$ cat src/rtl/uart_byte_tx_fifo.sv
// 8N1 UART transmitter fed by a small circular write FIFO.
// Bytes are serialised LSB first, back-to-back with one idle clock between frames.
module uart_byte_tx_fifo #(
  parameter int CLK_FREQ = 50000000,
  parameter int BAUD     = 115200,
  parameter int FIFO_AW  = 2
) (
  input  logic               clk,
  input  logic               reset,
  input  logic               wr_en,
  input  logic [7:0]         wr_data,
  output logic               full,
  output logic [FIFO_AW:0]   level,
  output logic               overflow,
  output logic               uart_txd,
  output logic               tx_busy,
  output logic               tx_done
);

  localparam int BAUD_DIV = CLK_FREQ / BAUD;
  localparam int CW       = (BAUD_DIV > 1) ? $clog2(BAUD_DIV) : 1;
  localparam int DEPTH    = 1 << FIFO_AW;
  localparam logic [CW-1:0] BAUD_LAST = CW'(BAUD_DIV - 1);

  typedef enum logic [1:0] {
    IDLE,
    START,
    DATA,
    STOP
  } state_t;

  state_t         state_q, state_d;
  logic [CW-1:0]  baud_cnt_q, baud_cnt_d;
  logic [2:0]     bit_cnt_q, bit_cnt_d;
  logic [7:0]     shift_q, shift_d;
  logic           txd_q, txd_d;
  logic           busy_q, busy_d;
  logic           done_q, done_d;
  logic           ovf_q, ovf_d;
  logic [FIFO_AW:0] wr_ptr_q, wr_ptr_d;
  logic [FIFO_AW:0] rd_ptr_q, rd_ptr_d;
  logic [7:0]     mem_q [DEPTH];

  logic empty;
  logic push;
  logic pop;
  logic baud_end;

  assign empty    = (wr_ptr_q == rd_ptr_q);
  assign full     = ((wr_ptr_q ^ rd_ptr_q) == {1'b1, {FIFO_AW{1'b0}}});
  assign level    = wr_ptr_q - rd_ptr_q;
  assign push     = wr_en & ~full;
  assign baud_end = (baud_cnt_q == BAUD_LAST);

  assign overflow = ovf_q;
  assign uart_txd = txd_q;
  assign tx_busy  = busy_q;
  assign tx_done  = done_q;

  always_comb begin
    state_d    = state_q;
    baud_cnt_d = baud_cnt_q;
    bit_cnt_d  = bit_cnt_q;
    shift_d    = shift_q;
    txd_d      = txd_q;
    busy_d     = busy_q;
    done_d     = 1'b0;
    pop        = 1'b0;
    unique case (state_q)
      IDLE: begin
        txd_d = 1'b1;
        if (!empty) begin
          pop        = 1'b1;
          shift_d    = mem_q[rd_ptr_q[FIFO_AW-1:0]];
          state_d    = START;
          txd_d      = 1'b0;
          baud_cnt_d = '0;
          busy_d     = 1'b1;
        end
      end
      START: begin
        baud_cnt_d = baud_cnt_q + 1'b1;
        if (baud_end) begin
          baud_cnt_d = '0;
          bit_cnt_d  = '0;
          state_d    = DATA;
          txd_d      = shift_q[0];
        end
      end
      DATA: begin
        baud_cnt_d = baud_cnt_q + 1'b1;
        if (baud_end) begin
          baud_cnt_d = '0;
          if (bit_cnt_q == 3'd7) begin
            state_d = STOP;
            txd_d   = 1'b1;
          end else begin
            bit_cnt_d = bit_cnt_q + 1'b1;
            shift_d   = {1'b0, shift_q[7:1]};
            txd_d     = shift_q[1];
          end
        end
      end
      STOP: begin
        txd_d      = 1'b1;
        baud_cnt_d = baud_cnt_q + 1'b1;
        if (baud_end) begin
          baud_cnt_d = '0;
          done_d     = 1'b1;
          busy_d     = 1'b0;
          state_d    = IDLE;
        end
      end
      default: state_d = IDLE;
    endcase
  end

  always_comb begin
    wr_ptr_d = wr_ptr_q + {{FIFO_AW{1'b0}}, push};
    rd_ptr_d = rd_ptr_q + {{FIFO_AW{1'b0}}, pop};
    // A write into a full FIFO is dropped even if a pop frees a slot this cycle
    ovf_d    = wr_en & full;
  end

  always_ff @(posedge clk or negedge reset) begin
    if (!reset) begin
      state_q    <= IDLE;
      baud_cnt_q <= '0;
      bit_cnt_q  <= '0;
      shift_q    <= '0;
      txd_q      <= 1'b1;
      busy_q     <= 1'b0;
      done_q     <= 1'b0;
      ovf_q      <= 1'b0;
      wr_ptr_q   <= '0;
      rd_ptr_q   <= '0;
    end else begin
      state_q    <= state_d;
      baud_cnt_q <= baud_cnt_d;
      bit_cnt_q  <= bit_cnt_d;
      shift_q    <= shift_d;
      txd_q      <= txd_d;
      busy_q     <= busy_d;
      done_q     <= done_d;
      ovf_q      <= ovf_d;
      wr_ptr_q   <= wr_ptr_d;
      rd_ptr_q   <= rd_ptr_d;
    end
  end

  always_ff @(posedge clk) begin
    if (push) mem_q[wr_ptr_q[FIFO_AW-1:0]] <= wr_data;
  end

endmodule

$ cat config.mk
export PLATFORM = asap7
export DESIGN_NAME = uart_byte_tx_fifo
export DESIGN_NICKNAME = d
export VERILOG_FILES = /design/src/rtl/uart_byte_tx_fifo.sv
export SDC_FILE = /design/constraint.sdc
export NUM_CORES = 1
export LEC_CHECK = 0
export ABC_AREA = 1
export BUFFER_PORTS_ARGS = -buffer_cell BUFx2_ASAP7_75t_R
export CORE_MARGIN = 1
export CORE_UTILIZATION = 45
export CORNER = TC
export CTS_CLUSTER_DIAMETER = 50
export DETAILED_ROUTE_END_ITERATION = 16
export MAX_ROUTING_LAYER = M5
export PLACE_DENSITY = 0.63
export SYNTH_ARGS = -nofsm -noshare
export SYNTH_HDL_FRONTEND = slang
export SYNTH_SLANG_ARGS = --single-unit
$ cat constraint.sdc
# times in ps, capacitances in fF
create_clock -name clk -period 270 [get_ports clk]
set_input_delay 54 -clock clk [delete_from_list [all_inputs] [get_ports clk]]
set_output_delay 54 -clock clk [all_outputs]
set_load 0.5 [all_outputs]
==> reports/qor.csv, run 1 <==
stage,metric,value,unit
finish,final_common_cell,NAND2x1,
setup_path,worstPathRequired,216,ps
clocking,cts_buffers,9,
power,p_comb_share,42.7,%
setup_path,crit_path_start_kind,register,
drt,dr_wl_m3,504,microns
drt,viasPerCell,5.868,
synthesis,yosysUniqueCellTypes,29,
timing,period_needed,305.9,ps
global_route,grt_usage,9.458,%
synthesis,synthCells,419,
finish,antennaDiodeCount,0,
global_route,first_global_vias,3327,
synthesis,ys_seq_area_share,39.40,%
timing,worst_clock_skew,4.467,ps
die,die_area,169.1,sq um
die,io_pins,19,
clocking,cts_tree,done,
timing,tightest_slew,142.2,ps
timing,finalWorstSetupSlack,-35.94,ps
global_route,grt_max_degree,33,
drt,drc,0,
drt,m2Wirelength,378,microns
clocking,clk_pin_slew,25,ps
drt,drtIter0Drc,83,
synthesis,avgSynthCellArea,0.1300,sq um
timing,period_share,113.3,%
power,peakVddDrop,4.561,mV
power,pwr-share-clk,19.1,%
power,p_int,0.6885,mW
power,switchingPower,0.4147,mW
timing,rsz0062_at_grt,yes,
power,powerDensity,16900,nW/um^2
power,switching_share,37.59,%
setup_path,crit_path_end_kind,primary output,
finish,drive_gt1_share,23.94,%
timing,max_freq,3269,MHz
setup_path,worstReg2RegStart,rd_ptr_q[0],
die,coreArea,118.4,sq um
synthesis,ys_seq_elements,64,
die,die_y,13.00,microns
timing,hold_violations,0,
finish,mostFrequentLayoutCells,"95 x NAND2x1, 50 x NOR2x1, 48 x INVx1",
outcome,status,finished with violations,
synthesis,synthXorXnorAreaFrac,4.416,%
synthesis,ys.flop_type,DFFHQNx1,
setup_path,startpoint,rd_ptr_q[0],
clocking,clock_path_buffers,2,
clocking,cts_num_sinks,64,
power,power.leakage,54.63,nW
min_path,hold_class,input port to register,
synthesis,ys_warn_count,1,
synthesis,synth_async_sr_flop_share,50.00,%
global_route,overflow,0,
finish,area_delta_synth_final,19.83,%
power,seqPwrFrac,38.2,%
timing,setup_violations,52,
die,die_width,13.00,microns
job,cap_violations,0,
drt,wl_per_cell,1.599,microns
synthesis,yosys.area_share.simple,32.52,%
setup_path,cp.arrival,252,ps
drt,firstDrtPassIters,2,
finish,nFillCells,648,
synthesis,synth_comb_area_leader,simple AND/OR/NAND/NOR gates,
place,dp_hpwl,683.2,microns
setup_path,path_max_fanout,2,
die,initial_utilization,46.01,%
timing,max_slew_margin,55.56,%
synthesis,synth_compound_area_share,17.13,%
clocking,root_buffer,BUFx4,
finish,nets,525,
clocking,clk_latency,64,ps
min_path,worstHoldStart,wr_en,
drt,ant_nets,0,
die,num_rows,40,
place,gp_congestion,0.5392,
outcome,violations,negative setup slack,
drt,vias,3509,
place,io_buffer_count,18,
synthesis,synthAdderAreaFrac,0.3747,%
global_route,grt_pass1_wl,1550,microns
synthesis,netlist_area,54.47,sq um
clocking,htree_levels,3,
setup_path,setup.worst_path.class,register to primary output,
place,post-place-ws,0.6488,ps
timing,report.final.slew_viol_count,0,
drt,wl_m4,48,microns
drt,totalWireLength,956,microns
finish,final_util,55.14,%
==> path summary, 6_finish.rpt <==
| check | cells after the start | slack (ps) | to |
|---|---|---|---|
| worst max-delay path | 6 | -36 | full |
| worst max register to register | 9 | -22 | mem_q[2][7] |
| worst min-delay path | 2 | 10 | overflow |
| worst min register to register | 1 | 56 | tx_busy |
| max in group asynchronous | 1 | 193 | uart_txd |
| min in group asynchronous | 1 | 12 | baud_cnt_q[1] |
==> cell families after synthesis <==
group / Yosys count
XOR/XNOR: 15
adder cells (fa/ha/maj): 1
buffers and inverters: 64
other: 1
AND/OR/NAND/NOR: 186
AO/OA/AOI/OAI: 88
flip-flops: 64
==> state kept, by name, summed over array words and instances, names as in the netlist <==
register and flops:
baud_cnt_q 9, bit_cnt_q 3, mem_q 32, overflow 1, rd_ptr_q 3, shift_q 8
state_q 2, tx_busy 1, tx_done 1, uart_txd 1, wr_ptr_q 3
==> power by group through the flow <==
stage / Sequential, mW / Clock [mW] / Combinational [mW]
final: 0.422 / 0.211 / 0.471
after global routing: 0.426 / 0.224 / 0.496
after CTS: 0.422 / 0.214 / 0.443
after detailed placement: 0.435 / 0 / 0.424
after global placement: 0.434 / 0 / 0.421
after floorplan: 0.427 / 0 / 0.355
==> cells in the mapped netlist, types with 5 or more instances <==
cell	n	share of area, %
OAI21x1	8	1.7
BUFx2	10	1.3
DFFHQNx1	32	17
AO21x1	41	6.6
NOR2x2	9	2.4
DFFASRHQNx1	32	22
AND3x1	10	1.6
NOR2x1	52	8.4
INVx1	50	4.0
NAND2x1	98	16
AOI21x1	23	4.9
XOR2x2	10	2.9
XNOR2x2	5	1.5
OAI22x1	9	2.4
NAND3x1	5	1.5
==> routing by layer <==
| layer | global-route usage (%) | part of all wire (%) |
|---|---|---|
| M7 | - | 0 |
| M6 | - | 0 |
| M5 | 2.521 | 2.5 |
| M4 | 1.412 | 5.0 |
| M3 | 15.25 | 53 |
| M2 | 16.09 | 40 |
==> metrics by stage <==
| stage | cells | TNS (ps) | hold WS, ps | power [mW] | instance area (sq um) |
|---|---|---|---|---|---|
| finish | 598 | -826.4 | 9.772 | 1.103 | 65.27 |
| global route | 598 | -1273 | 6.908 | 1.146 | 65.27 |
| CTS | 593 | -894.6 | 8.109 | 1.079 | 64.05 |
| detailed placement | 567 | 0 | 57.45 | 0.8585 | 61.32 |
| global placement | 567 | 0 | 57.38 | 0.8553 | 61.32 |
| floorplan | 450 | -66.41 | 27.33 | 0.7823 | 55.91 |
==> repair_timing <==
item,in CTS,in global routing
hold buffers,0,0
setup endpoints to repair,3,57
cloned,0,1
setup buffers,10,5
pin swaps,7,87
gates resized for setup,4,12
==> layout make-up <==
cell class	count	area [sq um]	area share [%]
Clock buffer	10	1.123	1.720
Clock inverter	6	0.6269	0.9605
Inverter	52	2.362	3.618
Multi-Input combinational cell	291	30.49	46.71
Sequential cell	64	21.46	32.88
Tap cell	80	2.333	3.574
Tie cell	32	1.400	2.144
Timing Repair Buffer	63	5.482	8.398
==> worst max-delay path, stage by stage (launching register included) <==
cell and delay [ps]:
DFFASRHQNx1 66, BUFx3 24, XNOR2x2 35, NAND2x1 16, BUFx3 21, NOR2x1 9, BUFx3 19
Power figures use the tool's default switching activity.
==> inputs of run 2 (changes only) <==
--- a/config.mk
+++ b/config.mk
@@ -12,8 +12,9 @@
 export CORNER = TC
 export CTS_CLUSTER_DIAMETER = 50
 export DETAILED_ROUTE_END_ITERATION = 16
+export GPL_TIMING_DRIVEN = 0
 export MAX_ROUTING_LAYER = M5
-export PLACE_DENSITY = 0.63
+export PLACE_DENSITY = 0.75
 export SYNTH_ARGS = -nofsm -noshare
 export SYNTH_HDL_FRONTEND = slang
 export SYNTH_SLANG_ARGS = --single-unit
==> run 2 against run 1 <==
  * The run still ends with negative setup slack unresolved
  * Critical path depth is the same
  * Setup slack lost 6.5 ps
  * Clock-buffer cell count grew 5
  * Critical path type unchanged
  * Largest cell class unchanged
==> reports/qor.csv, run 2 (same netlist as run 1, synthesis figures left out) <==
stage,metric,value,unit
outcome,status,finished with violations,
outcome,violations,negative setup slack,
finish,drive_gt1_share,23.87,%
drt,drtIter0Drc,55,
die,coreArea,118.4,sq um
place,dp_cells,548,
job,cap_violations,0,
finish,nFillCells,589,
timing,tightest_slew,146.2,ps
die,initial_utilization,46.01,%
timing,setup_violations,48,
timing,max_slew_margin,54.31,%
clocking,hold_buffers,0,
finish,final_util,56.34,%
power,power,1.271,mW
timing,hold_violations,0,
finish,stdcell_count,591,
setup_path,crit_path_start_kind,register,
setup_path,cp.arrival,258,ps
finish,nets,518,
place,dp_hpwl,649.4,microns
die,num_rows,40,
clocking,htree_levels,3,
finish,final_common_cell,NAND2x1,
drt,dr_wl_m3,494,microns
finish,antennaDiodeCount,0,
setup_path,ff2ff_path_depth,8,
place,io_buffer_count,18,
drt,firstDrtPassIters,4,
die,io_pins,19,
timing,rsz0062_at_grt,yes,
finish,area_delta_synth_final,22.46,%
setup_path,worstReg2RegStart,wr_ptr_q[1],
setup_path,setup.worst_path.class,register to primary output,
setup_path,crit_path_end,level[2],
die,die_y,13.00,microns
finish,mostFrequentLayoutCells,"91 x NAND2x1, 50 x NOR2x1, 45 x INVx1",
global_route,grt_pass1_wl,1554,microns
clocking,cts_buffers,9,
power,power.leakage,57.35,nW
drt,viasPerCell,5.997,
timing,tns,-869.4,ps
clocking,cts_num_sinks,64,
drt,vias,3544,
timing,report.final.slew_viol_count,0,
drt,drc,0,
setup_path,startpoint,rd_ptr_q[0],
die,die_area,169.1,sq um
place,place_area,59.56,sq um
die,die_width,13.00,microns
setup_path,r2r_end,wr_ptr_q[2],
drt,totalWireLength,948,microns
clocking,cts_tree,done,
setup_path,path_max_fanout,2,
setup_path,crit_path_end_kind,primary output,
drt,m2Wirelength,380,microns
global_route,grt_max_degree,33,
drt,wl_m4,50,microns
finish,largest_reg_flops,32,
place,gp_congestion,0.5453,
global_route,grt_usage,9.492,%
global_route,first_global_vias,3295,
drt,wl_per_cell,1.604,microns
min_path,hold_class,input port to register,
global_route,overflow,0,
timing,whs,10.04,ps
timing,period_needed,312.5,ps
clocking,clk_pin_slew,23,ps
drt,ant_nets,0,
setup_path,rrSetupSlack,-34,ps
setup_path,worstPathRequired,216,ps
clocking,root_buffer,BUFx4,
clocking,clock_path_buffers,2,
power,peakVddDrop,7.266,mV
clocking,clk_latency,62,ps
timing,finalWorstSetupSlack,-42.47,ps
place,post-place-ws,-41.51,ps
timing,period_share,115.7,%
timing,worst_clock_skew,3.812,ps
finish,final_area,66.70,sq um
timing,max_freq,3200,MHz
power,powerDensity,19050,nW/um^2
[run 2: changes by cell type in the layout (fill, tap and decap cells not counted), sizes merged]
cell,change
INV,-5
NOR2,-1
BUF,-1
[run 2: final cells by class]
| type | count | area, sq um | share of cell area (%) |
|---|---|---|---|
| Timing Repair Buffer | 46 | 4.228 | 6.339 |
| Inverter | 52 | 2.493 | 3.738 |
| Buffer | 11 | 1.094 | 1.639 |
| Multi-Input combinational cell | 290 | 30.31 | 45.44 |
| Tie cell | 32 | 1.400 | 2.098 |
| Tap cell | 80 | 2.333 | 3.497 |
| Clock buffer | 15 | 3.310 | 4.962 |
| Sequential cell | 64 | 21.46 | 32.17 |
| Clock inverter | 1 | 0.07290 | 0.1093 |
[run 2: worst min path at each step]
stage / from / to / slack, ps / cells after the start
3_3_place_gp: tx_busy / tx_busy / 57 / 1
6_report: wr_en / overflow / 10 / 2
3_5_place_dp: tx_busy / tx_busy / 58 / 1
2_1_floorplan: reset / uart_txd / 27 / 0
4_1_cts: wr_en / overflow / 8 / 2
5_1_grt: wr_en / overflow / 7 / 2
[run 2: worst max-delay path, stage by stage (launching register included)]
cell,delay [ps]
DFFASRHQNx1,69
INVx2,17
BUFx6f,20
NAND2x2,8
FAx1,22
XNOR2x2,42
BUFx3,17
[run 2: what timing repair did]
action                                  in CTS  in global routing
pin swaps                                   19                 10
gates resized for setup                     25                  9
endpoints found under the setup margin      51                 56
setup buffers                               18                 11
[run 2: per-layer routing]
layer / share of wire, % / global-route usage, % / vias to the layer above
M7: 0 / - / -
M6: 0 / - / 0
M2: 40 / 16.22 / 1950
M5: 2.4 / 2.175 / 0
M4: 5.3 / 1.579 / 23
M3: 52 / 15.40 / 113
M1: - / - / 1458
[run 2: power breakdown]
| group | leakage [nW] | switching, mW | internal [mW] | total (mW) |
|---|---|---|---|---|
| clock network | 5.04 | 0.114 | 0.260 | 0.374 |
| registers | 12.8 | 0.0375 | 0.382 | 0.420 |
| logic | 39.5 | 0.259 | 0.218 | 0.477 |
